Note: the PDK is modified. The flow below ran on IHP SG13G2 with a modified .lib file, in which the cells' delays, pin capacitances and power were randomly rescaled. The results are therefore not those of the original IHP SG13G2. The other PDK files (.lef, .gds, wire RC) are unchanged.

**src/rtl/sdft_pkg.sv**
```systemverilog
// Shared types and sizing helpers for the sliding-DFT scheduling blocks.
package sdft_pkg;

   // Scheduler phases: forward samples, let the core settle, then scan every bin.
   typedef enum logic [2:0] {
      ST_RUN    = 3'd0,
      ST_SETTLE = 3'd1,
      ST_ADDR   = 3'd2,
      ST_WAIT   = 3'd3,
      ST_CALC   = 3'd4,
      ST_OUT    = 3'd5,
      ST_DRAIN  = 3'd6
   } sched_state_t;

   // Ceiling log2; returns 0 for values of 0 or 1.
   function automatic int clog2(input int value);
      int w;
      w = 0;
      while ((1 << w) < value) begin
         w = w + 1;
      end
      return w;
   endfunction

   // |re|+|im| of two signed operands needs one extra bit beyond the operand width.
   function automatic int mag_width(input int bin_width);
      return bin_width + 1;
   endfunction

   localparam int FREQ_BINS_DEFAULT  = 16;
   localparam int ADDR_WIDTH_DEFAULT = clog2(FREQ_BINS_DEFAULT);

endpackage

```
**src/rtl/sdft_abs_sum.sv**
```systemverilog
// Combinational |a|+|b| for two signed operands; the result is unsigned and
// one bit wider, so abs of the most negative value never wraps.
module sdft_abs_sum
   import sdft_pkg::*;
#(
   parameter int WIDTH = 16
) (
   input  logic signed [WIDTH-1:0]          a,
   input  logic signed [WIDTH-1:0]          b,
   output logic [mag_width(WIDTH)-1:0]      sum
);

   logic [WIDTH:0] a_ext_s;
   logic [WIDTH:0] b_ext_s;
   logic [WIDTH:0] a_abs_s;
   logic [WIDTH:0] b_abs_s;

   // Sign-extend by one bit, negate negatives, then add the two magnitudes.
   always_comb begin
      a_ext_s = {a[WIDTH-1], a};
      b_ext_s = {b[WIDTH-1], b};
      a_abs_s = a[WIDTH-1] ? (~a_ext_s + {{WIDTH{1'b0}}, 1'b1}) : a_ext_s;
      b_abs_s = b[WIDTH-1] ? (~b_ext_s + {{WIDTH{1'b0}}, 1'b1}) : b_ext_s;
      sum     = a_abs_s + b_abs_s;
   end

endmodule

```
**src/rtl/sdft_frame_scheduler.sv**
```systemverilog
// Feeds samples to the sliding DFT core as update strobes and, after every
// FRAME_LEN samples, scans all bins and streams |re|+|im| over valid/ready.
// Samples arriving during a scan are parked in a one-entry hold buffer.
module sdft_frame_scheduler
   import sdft_pkg::*;
#(
   parameter int DATA_WIDTH = 8,
   parameter int FREQ_BINS  = 16,
   parameter int BIN_WIDTH  = 16,
   parameter int FRAME_LEN  = 16,
   parameter int READ_LAT   = 1
) (
   input  logic                               clk,
   input  logic                               reset,
   input  logic signed [DATA_WIDTH-1:0]       sample_in,
   input  logic                               sample_valid,
   output logic signed [DATA_WIDTH-1:0]       sdft_sample,
   output logic                               sdft_update,
   output logic [clog2(FREQ_BINS)-1:0]        bin_addr,
   input  logic signed [BIN_WIDTH-1:0]        bin_real,
   input  logic signed [BIN_WIDTH-1:0]        bin_imag,
   output logic [mag_width(BIN_WIDTH)-1:0]    mag_data,
   output logic [clog2(FREQ_BINS)-1:0]        mag_bin,
   output logic                               mag_last,
   output logic                               mag_valid,
   input  logic                               mag_ready,
   output logic                               busy,
   output logic                               overrun
);

   localparam int ADDR_W = clog2(FREQ_BINS);
   localparam int MAG_W  = mag_width(BIN_WIDTH);
   localparam int CNT_W  = clog2(FRAME_LEN + 1);

   localparam logic [CNT_W-1:0]  CNT_LAST = CNT_W'(FRAME_LEN - 1);
   localparam logic [ADDR_W-1:0] BIN_LAST = ADDR_W'(FREQ_BINS - 1);
   localparam logic [1:0]        LAT_LAST = 2'(READ_LAT - 1);

   sched_state_t                 state_r;
   logic [ADDR_W-1:0]            k_r;
   logic [CNT_W-1:0]             cnt_r;
   logic [1:0]                   lat_r;
   logic signed [DATA_WIDTH-1:0] hold_data_r;
   logic                         hold_full_r;

   logic                         fwd_s;
   logic signed [DATA_WIDTH-1:0] fwd_data_s;
   logic                         frame_done_s;
   logic [MAG_W-1:0]             mag_sum_s;

   sdft_abs_sum #(
      .WIDTH (BIN_WIDTH)
   ) u_abs_sum (
      .a   (bin_real),
      .b   (bin_imag),
      .sum (mag_sum_s)
   );

   // Pick what (if anything) goes to the core this cycle; a held sample always wins.
   always_comb begin
      fwd_s      = 1'b0;
      fwd_data_s = hold_data_r;
      case (state_r)
         ST_RUN: begin
            if (hold_full_r) begin
               fwd_s      = 1'b1;
               fwd_data_s = hold_data_r;
            end else if (sample_valid) begin
               fwd_s      = 1'b1;
               fwd_data_s = sample_in;
            end else begin
               fwd_s      = 1'b0;
               fwd_data_s = hold_data_r;
            end
         end
         ST_DRAIN: begin
            if (hold_full_r) begin
               fwd_s = 1'b1;
            end else begin
               fwd_s = 1'b0;
            end
         end
         default: begin
            fwd_s = 1'b0;
         end
      endcase
      frame_done_s = fwd_s && (cnt_r == CNT_LAST);
   end

   // Scheduler FSM: sample forwarding, frame counting, bin scan and magnitude output.
   always_ff @(posedge clk or posedge reset) begin
      if (reset) begin
         state_r     <= ST_RUN;
         k_r         <= '0;
         cnt_r       <= '0;
         lat_r       <= 2'd0;
         sdft_sample <= '0;
         sdft_update <= 1'b0;
         bin_addr    <= '0;
         mag_data    <= '0;
         mag_bin     <= '0;
         mag_last    <= 1'b0;
         mag_valid   <= 1'b0;
         busy        <= 1'b0;
      end else begin
         sdft_update <= fwd_s;
         if (fwd_s) begin
            sdft_sample <= fwd_data_s;
            cnt_r       <= frame_done_s ? '0 : cnt_r + CNT_W'(1);
         end
         case (state_r)
            ST_RUN: begin
               if (frame_done_s) begin
                  state_r <= ST_SETTLE;
                  busy    <= 1'b1;
               end
            end
            ST_SETTLE: begin
               k_r     <= '0;
               state_r <= ST_ADDR;
            end
            ST_ADDR: begin
               bin_addr <= k_r;
               lat_r    <= 2'd0;
               state_r  <= ST_WAIT;
            end
            ST_WAIT: begin
               if (lat_r == LAT_LAST) begin
                  state_r <= ST_CALC;
               end else begin
                  lat_r <= lat_r + 2'd1;
               end
            end
            ST_CALC: begin
               mag_data  <= mag_sum_s;
               mag_bin   <= k_r;
               mag_last  <= (k_r == BIN_LAST);
               mag_valid <= 1'b1;
               state_r   <= ST_OUT;
            end
            ST_OUT: begin
               if (mag_ready) begin
                  mag_valid <= 1'b0;
                  if (k_r == BIN_LAST) begin
                     k_r     <= '0;
                     state_r <= ST_DRAIN;
                  end else begin
                     k_r     <= k_r + ADDR_W'(1);
                     state_r <= ST_ADDR;
                  end
               end
            end
            ST_DRAIN: begin
               // A drained sample can itself complete a frame when FRAME_LEN is tiny.
               if (frame_done_s) begin
                  state_r <= ST_SETTLE;
               end else begin
                  state_r <= ST_RUN;
                  busy    <= 1'b0;
               end
            end
            default: begin
               state_r   <= ST_RUN;
               mag_valid <= 1'b0;
               busy      <= 1'b0;
            end
         endcase
      end
   end

   // Hold buffer: parks one sample during a scan, flags overrun on a second one.
   always_ff @(posedge clk or posedge reset) begin
      if (reset) begin
         hold_full_r <= 1'b0;
         hold_data_r <= '0;
         overrun     <= 1'b0;
      end else begin
         case (state_r)
            ST_RUN: begin
               // Held sample goes out now; a simultaneous new sample takes its place.
               if (hold_full_r) begin
                  hold_full_r <= sample_valid;
                  if (sample_valid) begin
                     hold_data_r <= sample_in;
                  end
               end
            end
            ST_DRAIN: begin
               // The slot is vacated this cycle, so a new arrival is never an overrun.
               hold_full_r <= sample_valid;
               if (sample_valid) begin
                  hold_data_r <= sample_in;
               end
            end
            default: begin
               if (sample_valid) begin
                  if (hold_full_r) begin
                     overrun <= 1'b1;
                  end else begin
                     hold_full_r <= 1'b1;
                     hold_data_r <= sample_in;
                  end
               end
            end
         endcase
      end
   end

endmodule

```
**config.mk**
```make
export PLATFORM = ihp-sg13g2
export DESIGN_NAME = sdft_frame_scheduler
export DESIGN_NICKNAME = d
export VERILOG_FILES = /design/src/rtl/sdft_pkg.sv /design/src/rtl/sdft_abs_sum.sv /design/src/rtl/sdft_frame_scheduler.sv
export SDC_FILE = /design/constraint.sdc
export NUM_CORES = 1
export LEC_CHECK = 0
export ABC_AREA = 1
export BUFFER_PORTS_ARGS = -buffer_cell sg13g2_buf_2
export CORE_ASPECT_RATIO = 2
export CORE_MARGIN = 17
export CORE_UTILIZATION = 57
export CTS_CLUSTER_DIAMETER = 30
export DETAILED_ROUTE_END_ITERATION = 10
export HOLD_SLACK_MARGIN = 0.06
export LIB_FILES = /design/modified/sg13g2_stdcell_typ_1p20V_25C.lib
export PLACE_DENSITY_LB_ADDON = 0.2
export SLEW_MARGIN = 30
export SYNTH_ARGS = -nofsm -noshare
export SYNTH_HDL_FRONTEND = slang
export SYNTH_SLANG_ARGS = --single-unit
```
**constraint.sdc**
```tcl
create_clock -name clk -period 3.5 [get_ports clk]
set_input_delay 0.175 -clock clk [delete_from_list [all_inputs] [get_ports clk]]
set_output_delay 0.175 -clock clk [all_outputs]
set_load 0.02 [all_outputs]
```
**ihp-sg13g2_excerpts/config.mk**
```make
# Excerpt of ihp-sg13g2/config.mk
# The design's config.mk overrides what is set with ?=.
export DONT_USE_CELLS += \
sg13g2_lgcp_1 \
sg13g2_sighold \
sg13g2_slgcp_1 \
sg13g2_dfrbp_2
export IO_PLACER_V ?= Metal2
export IO_PLACER_H ?= Metal3
export MIN_ROUTING_LAYER    ?= Metal2
export MAX_ROUTING_LAYER    ?= Metal5
```
**ihp-sg13g2_excerpts/tech.lef**
```lef
# Excerpt of ihp-sg13g2/lef/sg13g2_tech.lef
LAYER Metal2
  TYPE ROUTING ;
  DIRECTION VERTICAL ;
  PITCH 0.48 ;
  WIDTH 0.20 ;
END Metal2
LAYER Metal3
  TYPE ROUTING ;
  DIRECTION HORIZONTAL ;
  PITCH 0.42 ;
  WIDTH 0.20 ;
END Metal3
LAYER Metal4
  TYPE ROUTING ;
  DIRECTION VERTICAL ;
  PITCH 0.48 ;
  WIDTH 0.20 ;
END Metal4
LAYER Metal5
  TYPE ROUTING ;
  DIRECTION HORIZONTAL ;
  PITCH 0.42 ;
  WIDTH 0.20 ;
END Metal5
# Excerpt of ihp-sg13g2/lef/sg13g2_stdcell.lef
SITE CoreSite
  CLASS CORE ;
  SIZE 0.48 BY 3.78 ;
END CoreSite
```
**ihp-sg13g2_excerpts/setRC.tcl**
```tcl
# Excerpt of ihp-sg13g2/setRC.tcl
# kohm/um and pF/um, for estimates until the routed wires are extracted.
set_layer_rc -layer Metal2 -resistance 2.53519E-03 -capacitance 1.69121E-04
set_layer_rc -layer Metal3 -resistance 1.54329E-03 -capacitance 1.82832E-04
set_layer_rc -layer Metal4 -resistance 6.31424E-04 -capacitance 1.66454E-04
set_layer_rc -layer Metal5 -resistance 6.84051E-04 -capacitance 8.57431E-05
set_wire_rc -signal -resistance 2.07259E-03 -capacitance 1.73072E-04
set_wire_rc -clock -resistance 2.48603E-03 -capacitance 1.44812E-04
```
**ihp-sg13g2_excerpts/modified/cells.lib**
```liberty
/* modified .lib: these are not the original PDK's values */
/* Excerpt of the modified library that the flow read. It holds, for a selection of cell families,
   the type with the most instances after synthesis. Some cells of the worst setup path after layout
   are included. Some of that path's arcs have their delay table, with only the index points near
   the path's slews and loads. Of an arc's conditions, only those that set its delay on the path are
   kept. Further tables are examples, with their first few index points only. Other cells,
   attributes and tables are omitted. */
/* /design/modified/sg13g2_stdcell_typ_1p20V_25C.lib (modified) */
library (sg13g2_stdcell_typ_1p20V_25C) {
  delay_model : table_lookup;
  capacitive_load_unit (1,pf);
  leakage_power_unit : "1pW";
  time_unit : "1ns";
  voltage_unit : "1V";
  nom_voltage : 1.2;
  power_lut_template (POWER_7x7ds1) {
    variable_1 : input_transition_time;
    variable_2 : total_output_net_capacitance;
  }
  lu_table_template (TIMING_DELAY_7x7ds1) {
    variable_1 : input_net_transition;
    variable_2 : total_output_net_capacitance;
  }
  power_lut_template (passive_POWER_7x1ds1) {
    variable_1 : input_transition_time;
  }
  cell (sg13g2_a21oi_1) {
    area : 9.072;
    cell_leakage_power : 120.201;
    pin (Y) {
      direction : "output";
      function : "!((A1*A2)+B1)";
    }
    pin (A1) {
      direction : "input";
      capacitance : 0.00274267;
      rise_capacitance : 0.00271719;
      fall_capacitance : 0.00276815;
    }
    pin (A2) {
      direction : "input";
      capacitance : 0.00277504;
      rise_capacitance : 0.0028172;
      fall_capacitance : 0.00273288;
    }
    pin (B1) {
      direction : "input";
      capacitance : 0.00261924;
      rise_capacitance : 0.00268341;
      fall_capacitance : 0.00255509;
    }
  }
  cell (sg13g2_a21oi_2) {
    area : 14.5152;
    pin (Y) {
      direction : "output";
      function : "!((A1*A2)+B1)";
      timing () {
        related_pin : "A1";
        timing_sense : negative_unate;
        timing_type : combinational;
        cell_rise (TIMING_DELAY_7x7ds1) {
          index_1 ("0.0966, 0.174, 0.3294");
          index_2 ("0.001, 0.0468");
          values ( \
            "0.123828, 0.388043", \
            "0.147641, 0.437959", \
            "0.175148, 0.525695" \
          );
        }
      }
    }
    pin (A1) {
      direction : "input";
      capacitance : 0.00528987;
      rise_capacitance : 0.00523988;
      fall_capacitance : 0.00533984;
    }
    pin (A2) {
      direction : "input";
      capacitance : 0.00553305;
      rise_capacitance : 0.00561594;
      fall_capacitance : 0.00545017;
    }
    pin (B1) {
      direction : "input";
      capacitance : 0.0051325;
      rise_capacitance : 0.0052613;
      fall_capacitance : 0.00500369;
    }
  }
  cell (sg13g2_and2_1) {
    area : 9.072;
    cell_leakage_power : 138.986;
    pin (X) {
      direction : "output";
      function : "(A*B)";
      timing () {
        related_pin : "A";
        timing_sense : positive_unate;
        timing_type : combinational;
        cell_rise (TIMING_DELAY_7x7ds1) {
          index_1 ("0.0186, 0.0966, 0.174");
          index_2 ("0.001, 0.0234, 0.039");
          values ( \
            "0.0722643, 0.147239, 0.194876", \
            "0.107351, 0.183387, 0.23094", \
            "0.130376, 0.207313, 0.255112" \
          );
        }
      }
    }
    pin (A) {
      direction : "input";
      capacitance : 0.00261884;
      rise_capacitance : 0.0026207;
      fall_capacitance : 0.00261696;
    }
    pin (B) {
      direction : "input";
      capacitance : 0.0026122;
      rise_capacitance : 0.00266718;
      fall_capacitance : 0.00255722;
    }
  }
  cell (sg13g2_buf_1) {
    area : 7.2576;
    cell_leakage_power : 113.627;
    pin (X) {
      direction : "output";
      function : "A";
    }
    pin (A) {
      direction : "input";
      capacitance : 0.00203705;
      rise_capacitance : 0.00206346;
      fall_capacitance : 0.00201065;
    }
  }
  cell (sg13g2_buf_2) {
    area : 9.072;
    pin (X) {
      direction : "output";
      function : "A";
      timing () {
        related_pin : "A";
        timing_sense : positive_unate;
        timing_type : combinational;
        cell_fall (TIMING_DELAY_7x7ds1) {
          index_1 ("0.0186, 0.0966, 0.174");
          index_2 ("0.001, 0.0468");
          values ( \
            "0.0689839, 0.138502", \
            "0.109981, 0.180968", \
            "0.136936, 0.210075" \
          );
        }
      }
    }
    pin (A) {
      direction : "input";
      capacitance : 0.00235733;
      rise_capacitance : 0.0023967;
      fall_capacitance : 0.00231797;
    }
  }
  cell (sg13g2_dfrbpq_1) {
    area : 48.9888;
    cell_leakage_power : 418.623;
    pin (Q) {
      direction : "output";
      function : "IQ";
      timing () {
        related_pin : "CLK";
        timing_sense : non_unate;
        timing_type : rising_edge;
        cell_rise (TIMING_DELAY_7x7ds1) {
          index_1 ("0.0186, 0.0966, 0.174");
          index_2 ("0.001, 0.0234");
          values ( \
            "0.159438, 0.225987", \
            "0.197761, 0.264896", \
            "0.223943, 0.290955" \
          );
        }
      }
    }
    pin (CLK) {
      direction : "input";
      capacitance : 0.00304665;
      rise_capacitance : 0.00326629;
      fall_capacitance : 0.0027904;
      internal_power () {
        rise_power (passive_POWER_7x1ds1) {
          index_1 ("0.0186, 0.0966, 0.174");
          values ( \
            "0.0119305, 0.0115133, 0.0115419" \
          );
        }
      }
    }
    pin (D) {
      direction : "input";
      capacitance : 0.00156158;
      rise_capacitance : 0.00155048;
      fall_capacitance : 0.00157269;
    }
    pin (RESET_B) {
      direction : "input";
      capacitance : 0.00559533;
      rise_capacitance : 0.00560625;
      fall_capacitance : 0.00558622;
    }
    ff (IQ,IQN) {
      clear : "RESET_B'";
      clocked_on : "CLK";
      next_state : "D";
    }
  }
  cell (sg13g2_inv_1) {
    area : 5.4432;
    cell_leakage_power : 73.0837;
    pin (Y) {
      direction : "output";
      function : "!(A)";
      timing () {
        related_pin : "A";
        timing_sense : negative_unate;
        timing_type : combinational;
        cell_rise (TIMING_DELAY_7x7ds1) {
          index_1 ("0.0186, 0.0966");
          index_2 ("0.001, 0.0234");
          values ( \
            "0.0351656, 0.145174", \
            "0.0681151, 0.217818" \
          );
        }
      }
    }
    pin (A) {
      direction : "input";
      capacitance : 0.00364166;
      rise_capacitance : 0.00370738;
      fall_capacitance : 0.00357595;
    }
  }
  cell (sg13g2_mux2_1) {
    area : 18.144;
    cell_leakage_power : 273.436;
    pin (X) {
      direction : "output";
      function : "(!S*A0)+(S*A1)";
      timing () {
        related_pin : "A0";
        timing_sense : positive_unate;
        timing_type : combinational;
        cell_rise (TIMING_DELAY_7x7ds1) {
          index_1 ("0.0186, 0.0966, 0.174");
          index_2 ("0.001, 0.0234, 0.039");
          values ( \
            "0.0956479, 0.181146, 0.234887", \
            "0.138643, 0.224544, 0.278402", \
            "0.167901, 0.254883, 0.308914" \
          );
        }
      }
    }
    pin (A0) {
      direction : "input";
      capacitance : 0.00278055;
      rise_capacitance : 0.00282301;
      fall_capacitance : 0.00273808;
    }
    pin (A1) {
      direction : "input";
      capacitance : 0.00288461;
      rise_capacitance : 0.0029269;
      fall_capacitance : 0.00284232;
    }
    pin (S) {
      direction : "input";
      capacitance : 0.00505031;
      rise_capacitance : 0.00509659;
      fall_capacitance : 0.00500403;
    }
  }
  cell (sg13g2_nand2_1) {
    area : 7.2576;
    cell_leakage_power : 76.3709;
    pin (Y) {
      direction : "output";
      function : "!(A*B)";
      timing () {
        related_pin : "B";
        timing_sense : negative_unate;
        timing_type : combinational;
        cell_rise (TIMING_DELAY_7x7ds1) {
          index_1 ("0.0186, 0.0966, 0.174");
          index_2 ("0.001, 0.0234, 0.039");
          values ( \
            "0.0466032, 0.158817, 0.235023", \
            "0.0919364, 0.234912, 0.313303", \
            "0.116051, 0.295856, 0.382717" \
          );
        }
      }
      internal_power () {
        related_pin : "B";
        rise_power (POWER_7x7ds1) {
          index_1 ("0.0186, 0.0966, 0.174");
          index_2 ("0.001, 0.0234");
          values ( \
            "0.0036253, 0.0038995", \
            "0.00334178, 0.00364651", \
            "0.003558, 0.0035319" \
          );
        }
      }
    }
    pin (A) {
      direction : "input";
      capacitance : 0.00259734;
      rise_capacitance : 0.00263488;
      fall_capacitance : 0.0025598;
    }
    pin (B) {
      direction : "input";
      capacitance : 0.00268031;
      rise_capacitance : 0.00278643;
      fall_capacitance : 0.00257418;
    }
  }
  cell (sg13g2_nor2_1) {
    area : 7.2576;
    cell_leakage_power : 69.6557;
    pin (Y) {
      direction : "output";
      function : "!(A+B)";
    }
    pin (A) {
      direction : "input";
      capacitance : 0.00282783;
      rise_capacitance : 0.00280133;
      fall_capacitance : 0.00285434;
    }
    pin (B) {
      direction : "input";
      capacitance : 0.00271473;
      rise_capacitance : 0.00278328;
      fall_capacitance : 0.00264617;
    }
  }
  cell (sg13g2_nor2b_2) {
    area : 12.7008;
    pin (Y) {
      direction : "output";
      function : "!(A+!B_N)";
      timing () {
        related_pin : "A";
        timing_sense : negative_unate;
        timing_type : combinational;
        cell_fall (TIMING_DELAY_7x7ds1) {
          index_1 ("0.0966, 0.174");
          index_2 ("0.001, 0.0468, 0.078");
          values ( \
            "0.061301, 0.190963, 0.251825", \
            "0.0770972, 0.245162, 0.316287" \
          );
        }
      }
    }
    pin (A) {
      direction : "input";
      capacitance : 0.00527463;
      rise_capacitance : 0.00542002;
      fall_capacitance : 0.00512926;
    }
    pin (B_N) {
      direction : "input";
      capacitance : 0.00249284;
      rise_capacitance : 0.00253427;
      fall_capacitance : 0.00245141;
    }
  }
  cell (sg13g2_o21ai_1) {
    area : 9.072;
    cell_leakage_power : 154.501;
    pin (Y) {
      direction : "output";
      function : "!((A1+A2)*B1)";
      timing () {
        related_pin : "A1";
        timing_sense : negative_unate;
        timing_type : combinational;
        cell_rise (TIMING_DELAY_7x7ds1) {
          index_1 ("0.0186, 0.0966, 0.174");
          index_2 ("0.001, 0.0234");
          values ( \
            "0.0842203, 0.28177", \
            "0.120139, 0.3226", \
            "0.143494, 0.357544" \
          );
        }
      }
      internal_power () {
        related_pin : "B1";
        rise_power (POWER_7x7ds1) {
          index_1 ("0.0186, 0.0966, 0.174");
          index_2 ("0.001, 0.0234, 0.039");
          values ( \
            "0.0019678, 0.00256453, 0.00255567", \
            "0.00178959, 0.00229028, 0.00233556", \
            "0.00196188, 0.0021222, 0.00228064" \
          );
        }
      }
    }
    pin (A1) {
      direction : "input";
      capacitance : 0.00428187;
      rise_capacitance : 0.00439951;
      fall_capacitance : 0.00416423;
    }
    pin (A2) {
      direction : "input";
      capacitance : 0.00424256;
      rise_capacitance : 0.00447998;
      fall_capacitance : 0.00400515;
    }
    pin (B1) {
      direction : "input";
      capacitance : 0.00407623;
      rise_capacitance : 0.00419052;
      fall_capacitance : 0.00396194;
    }
  }
  cell (sg13g2_or2_1) {
    area : 9.072;
    cell_leakage_power : 113.746;
    pin (X) {
      direction : "output";
      function : "(A+B)";
      timing () {
        related_pin : "A";
        timing_sense : positive_unate;
        timing_type : combinational;
        cell_rise (TIMING_DELAY_7x7ds1) {
          index_1 ("0.0186, 0.0966");
          index_2 ("0.001, 0.0234, 0.039");
          values ( \
            "0.0682037, 0.148033, 0.200587", \
            "0.113172, 0.193634, 0.246252" \
          );
        }
      }
    }
    pin (A) {
      direction : "input";
      capacitance : 0.00244406;
      rise_capacitance : 0.00243471;
      fall_capacitance : 0.00245341;
    }
    pin (B) {
      direction : "input";
      capacitance : 0.00227415;
      rise_capacitance : 0.00232547;
      fall_capacitance : 0.00222282;
    }
  }
  cell (sg13g2_xnor2_1) {
    area : 14.5152;
    cell_leakage_power : 183.081;
    pin (Y) {
      direction : "output";
      function : "!(A^B)";
      timing () {
        related_pin : "B";
        timing_sense : positive_unate;
        timing_type : combinational;
        when : "A";
        cell_fall (TIMING_DELAY_7x7ds1) {
          index_1 ("0.0186, 0.0966");
          index_2 ("0.001, 0.0234, 0.039");
          values ( \
            "0.109349, 0.248049, 0.344754", \
            "0.158016, 0.300384, 0.397424" \
          );
        }
      }
    }
    pin (A) {
      direction : "input";
      capacitance : 0.00685858;
      rise_capacitance : 0.00689908;
      fall_capacitance : 0.00681809;
    }
    pin (B) {
      direction : "input";
      capacitance : 0.00620774;
      rise_capacitance : 0.00623372;
      fall_capacitance : 0.00618175;
    }
  }
}
```
(results with the modified .lib)
# Cells and area after synthesis, for the excerpt's cell types
[synth_cell_usage]
columns = ["lib_cell", "n", "total_area_um2"]
rows = [
  ["nand2_1", 74, 537.1],
  ["nor2_1", 63, 457.2],
  ["dfrbpq_1", 61, 2988.3],
  ["o21ai_1", 61, 553.4],
  ["inv_1", 51, 277.6],
  ["nor2b_2", 31, 393.7],
  ["xnor2_1", 29, 420.9],
  ["a21oi_1", 24, 217.7],
  ["and2_1", 13, 117.9],
  ["buf_1", 11, 79.8],
  ["mux2_1", 8, 145.2],
  ["buf_2", 3, 27.2],
  ["or2_1", 2, 18.1],
  ["a21oi_2", 1, 14.5],
  ["other types (16)", 63, 763.8],
  ["all cells", 495, 7012.6],
]

# Worst setup path after layout, arc by arc
# Loads are pin plus wire capacitance. Wire resistance can move a delay away from a plain table lookup.
[layout_launch]
path_kind = "input to register"
input_arrival_ns = 0.1750
[layout_arcs]
columns = ["lib_cell", "pins", "edge_in_out", "input_wire_delay_ns", "input_transition_ns", "load_pF", "cell_delay_ns", "t_out_ns"]
rows = [
  ["buf_2", "A to X", "fall to fall", 0.0001, 0.0002, 0.0224, 0.0915, 0.2667],
  ["nor3_2", "A to Y", "fall to rise", 0.0003, 0.0515, 0.0119, 0.2016, 0.4685],
  ["nor2b_2", "B_N to Y", "rise to rise", 0.0002, 0.1685, 0.0058, 0.2406, 0.7094],
  ["and2_1", "A to X", "rise to rise", 0.0000, 0.0692, 0.0066, 0.1138, 0.8232],
  ["and2_1", "A to X", "rise to rise", 0.0000, 0.0438, 0.0072, 0.1044, 0.9276],
  ["nor2b_2", "B_N to Y", "rise to rise", 0.0000, 0.0462, 0.0106, 0.1877, 1.1154],
  ["and2_1", "A to X", "rise to rise", 0.0002, 0.0966, 0.0077, 0.1300, 1.2456],
  ["nor2b_2", "B_N to Y", "rise to rise", 0.0000, 0.0490, 0.0078, 0.1771, 1.4228],
  ["nor2b_2", "B_N to Y", "rise to rise", 0.0001, 0.0826, 0.0067, 0.1977, 1.6206],
  ["nor2b_2", "B_N to Y", "rise to rise", 0.0001, 0.0765, 0.0077, 0.1976, 1.8183],
  ["nor2b_2", "B_N to Y", "rise to rise", 0.0001, 0.0825, 0.0064, 0.1963, 2.0146],
  ["buf_1", "A to X", "rise to rise", 0.0000, 0.0730, 0.0079, 0.1054, 2.1200],
  ["nor2_2", "B to Y", "rise to fall", 0.0001, 0.0480, 0.0084, 0.0602, 2.1804],
  ["xnor2_1", "B to Y", "fall to fall", 0.0001, 0.0773, 0.0066, 0.1811, 2.3615],
  ["nand2_1", "B to Y", "fall to rise", 0.0001, 0.0888, 0.0065, 0.1215, 2.4831],
  ["nand2_1", "B to Y", "rise to fall", 0.0000, 0.0898, 0.0107, 0.1804, 2.6636],
  ["nor3_2", "B to Y", "fall to rise", 0.0001, 0.1361, 0.0110, 0.2239, 2.8875],
  ["nor2b_2", "A to Y", "rise to fall", 0.0002, 0.1735, 0.0114, 0.1150, 3.0026],
  ["nor2_2", "B to Y", "fall to rise", 0.0000, 0.0788, 0.0119, 0.1326, 3.1353],
  ["nand2_1", "A to Y", "rise to fall", 0.0001, 0.1138, 0.0070, 0.1540, 3.2894],
  ["a21oi_2", "A1 to Y", "fall to rise", 0.0001, 0.1149, 0.0024, 0.1377, 3.4272],
]
[layout_capture]
arrival_ns = 3.4272
t_required_ns = 3.6824
path_slack_ns = 0.2552

(results with the modified .lib)
==> impl_metrics.tcl <==
set metrics [dict create \
    status "finished, violations left" \
    violations "fanout limit" \
    finalCriticalPeriod_ps 3245 \
    post-place-ws_ps -71.59 \
    rsz0062_at_grt "false" \
    start_kind "input pin" \
    layout-drive-gt1-share_pct 24.40 \
    synthTopCellsByArea "dfrbpq_1 43%, o21ai_1 7.9%, nand2_1 7.7%" \
    ir_worst_vdd_mv 2.843 \
    htreeDepth 4 \
    worstPathRequired_ps 3680 \
    ios 82 \
    worstHoldStart "mag_ready" \
    slowest_stage "nor2b_2" \
    dp_hpwl_mm 10.95 \
    yosysUniqueCellTypes 30 \
    die_w_um 112.4 \
    synth_cells 495 \
    hold_buffers 0 \
    netlist_area_um2 7013 \
    r2r_cells 15 \
    critPathKind "in -> reg" \
    core_um2 11760 \
    path_clk_slew_ps 30 \
    power.total_mw 3.965 \
    fin_nets 666 \
    synth_top_flop_cell "dfrbpq_1" \
    syn_avg_cell_area_um2 14.17 \
    timing.final.ws_setup_ps 255.2 \
    die_area_um2 21460 \
    cts_buffers 17 \
    vias_per_cell 5.673 \
    drv_fanout 1 \
    cts_tree "built" \
    most-common-layout-cells "81 x buf_2, 74 x nand2_1, 63 x nor2_1, 61 x o21ai_1, 61 x dfrbpq_1" \
    initial_core_util_pct 59.65 \
    drv_cap 0 \
    drtIter0Drc 223 \
    clockRootBuffer "buf_8" \
    clk_latency_ps 320 \
    path_cells "buf_2, nor3_2, nor2b_2, and2_1, and2_1, nor2b_2, and2_1, nor2b_2, nor2b_2, nor2b_2, nor2b_2, buf_1, nor2_2, xnor2_1, nand2_1, nand2_1, nor3_2, nor2b_2, nor2_2, nand2_1, a21oi_2" \
    period_share_pct 92.71 \
    clock_path_buffers 2 \
    p_sw_mw 0.9622 \
    fin_setup_tns_ps 0 \
    syn_nets 539 \
    synth_seq_cells 61 \
    crit_arrival_ps 3430 \
    yosysTopAreaCell "dfrbpq_1" \
    antenna_found_initial 0 \
    synthMuxAreaShare_pct 2.070 \
    drc 0 \
    wire_per_inst_um 22.35 \
    antenna_cells 0 \
    place_congestion 0.5640 \
    power_density_nw_per_um2 454.7 \
    relSlewSlack_pct 82.40 \
    grt_pass1_wl_mm 21.72 \
    tap_cells 0 \
    skew_ps 9.067 \
    setup-violations-final 0 \
    grt_max_degree 17 \
    fmax_mhz 308.2 \
    dr.pass1.iters 4 \
    path_delay_family "simple AND/OR/NAND/NOR gates" \
    ff2ff_setup_slack_ps 560 \
    hold_path.class "in -> reg" \
    dieHeight_um 190.9 \
    cp_common_cell "nor2b_2" \
    yosysWarningCount 1 \
    path_max_fanout 5 \
    placedCellCount 595 \
    r2r-start "state_r[2]" \
    worst_slew_pin_slew_ps 441.3 \
    hold_violations 0 \
    clock-sinks 61 \
    vias 3534 \
    synth-seq-area-share_pct 42.61 \
    endpoint_kind "register" \
    slowest_delay_ps 240 \
    slew_violations 0 \
    grt_overflow 0 \
    ant_nets 0 \
    globalRouteTotalUtil_pct 9.308 \
    wirelength_mm 13.93 \
    fin_cells 623 \
    pwr-share-comb_pct 30.2 \
    whs_ps 212.6 \
    r2r-end "busy" \
    synth-simple-area-share_pct 27.79 \
    syn_to_final_growth_pct 24.37 \
    fill_cells 539 \
    port_buffers 81 \
    power_leakage_nw 229.0 \
    timing.critical_path.buf_inv 2 \
    synth_compound_area_share_pct 12.11 \
    synth_comb_area_leader "simple AND/OR/NAND/NOR gates" \
    hold_depth 3 \
    layout_commonest_cell "buf_2" \
    clkPwrFrac_pct 31.0 \
    synthXorXnorAreaFrac_pct 9.314 \
    switching_share_pct 24.26 \
    power_frac_seq_pct 38.8 \
    grt_pass1_vias 3353 \
    yosysTopAreaCellShare_pct 42.61 \
    min_to "k_r[0]" \
    p_int_mw 3.003 \
    rows 40 \
]
==> how the worst max path moves through the flow <==
stage / to / cells past startpoint / slack [ps] / start
4_1_cts: mag_data[14] / 19 / 240 / bin_imag[0]
3_3_place_gp: mag_data[14] / 19 / 10 / bin_imag[0]
2_1_floorplan: mag_data[14] / 18 / 430 / bin_real[0]
3_5_place_dp: mag_data[14] / 19 / -70 / bin_imag[0]
5_1_grt: mag_data[14] / 19 / 10 / bin_imag[0]
6_report: mag_data[15] / 21 / 260 / bin_real[0]
==> power by group through the flow <==
stage	combinational, mW	sequential, mW	clock, mW
after floorplan	0.716	1.63	0
after CTS	1.20	1.54	1.23
after detailed placement	1.18	1.55	0
after global routing	1.31	1.57	1.27
after global placement	1.16	1.54	0
final	1.20	1.54	1.23
==> repair_timing <==
action | in CTS | in global routing
gates resized for setup | 0 | 2
endpoints found under the setup margin | 0 | 1
setup buffers | 0 | 8
==> kinds of logic (layout without fill, tap and decap cells) <==
kind of cell / count (synthesis) / after routing
mux: 8 / 8
buf+inv: 69 / 197
flops: 61 / 61
xor+xnor: 45 / 45
simple gates: 221 / 221
compound gates: 91 / 91
==> layout make-up <==
class / count / area (um^2) / share of cell area, %
sequential: 61 / 2988 / 34.26
inverter: 53 / 292.1 / 3.349
timing repair buffer: 124 / 1047 / 12.00
multi-input combinational: 365 / 3602 / 41.29
clock buffer: 20 / 792.9 / 9.091
==> cell usage after synthesis, types with 2 or more instances <==
library cell / number
nand2_1: 74
buf_1: 11
a21o_1: 3
dfrbpq_1: 61
a21oi_1: 24
buf_4: 2
xnor2_1: 29
mux2_1: 8
or2_1: 2
nor2b_1: 7
nor3_2: 8
inv_1: 51
o21ai_1: 61
nand2_2: 2
nor3_1: 6
nor2_2: 4
nand3_1: 2
inv_2: 2
buf_2: 3
nand2b_1: 6
nor2b_2: 31
and2_1: 13
xor2_1: 16
nor2_1: 63
==> layer usage <==
| layer | up-vias | global-route usage (%) | routed length (um) |
|---|---|---|---|
| Metal5 | - | 0 | 9 |
| Metal1 | 1874 | - | - |
| Metal3 | 95 | 10.98 | 4710 |
| Metal4 | 2 | 0 | 713 |
| Metal2 | 1563 | 28.14 | 8492 |
==> metrics by stage <==
stage	cell area [um^2]	util (%)
after floorplan	7013	-
after global placement	7865	66.90
after detailed placement	7865	66.90
after CTS	8658	73.64
after global routing	8722	74.18
final	8722	74.18
==> tightest hold or removal path: cells and delay by family <==
| family | cells | cell delay [ps] |
|---|---|---|
| buffers and inverters | 1 | 90 |
| AO/OA/AOI/OAI | 2 | 230 |
==> sequential cells by signal, summed over array words and instances, names as in the netlist, 2 cells and up <==
name and cells:
k_r 4, sdft_sample 8, cnt_r 5, state_r 3
mag_bin 4, lat_r 2, hold_data_r 8, bin_addr 4
mag_data 17
No activity file was read; power rests on OpenSTA's default activity.
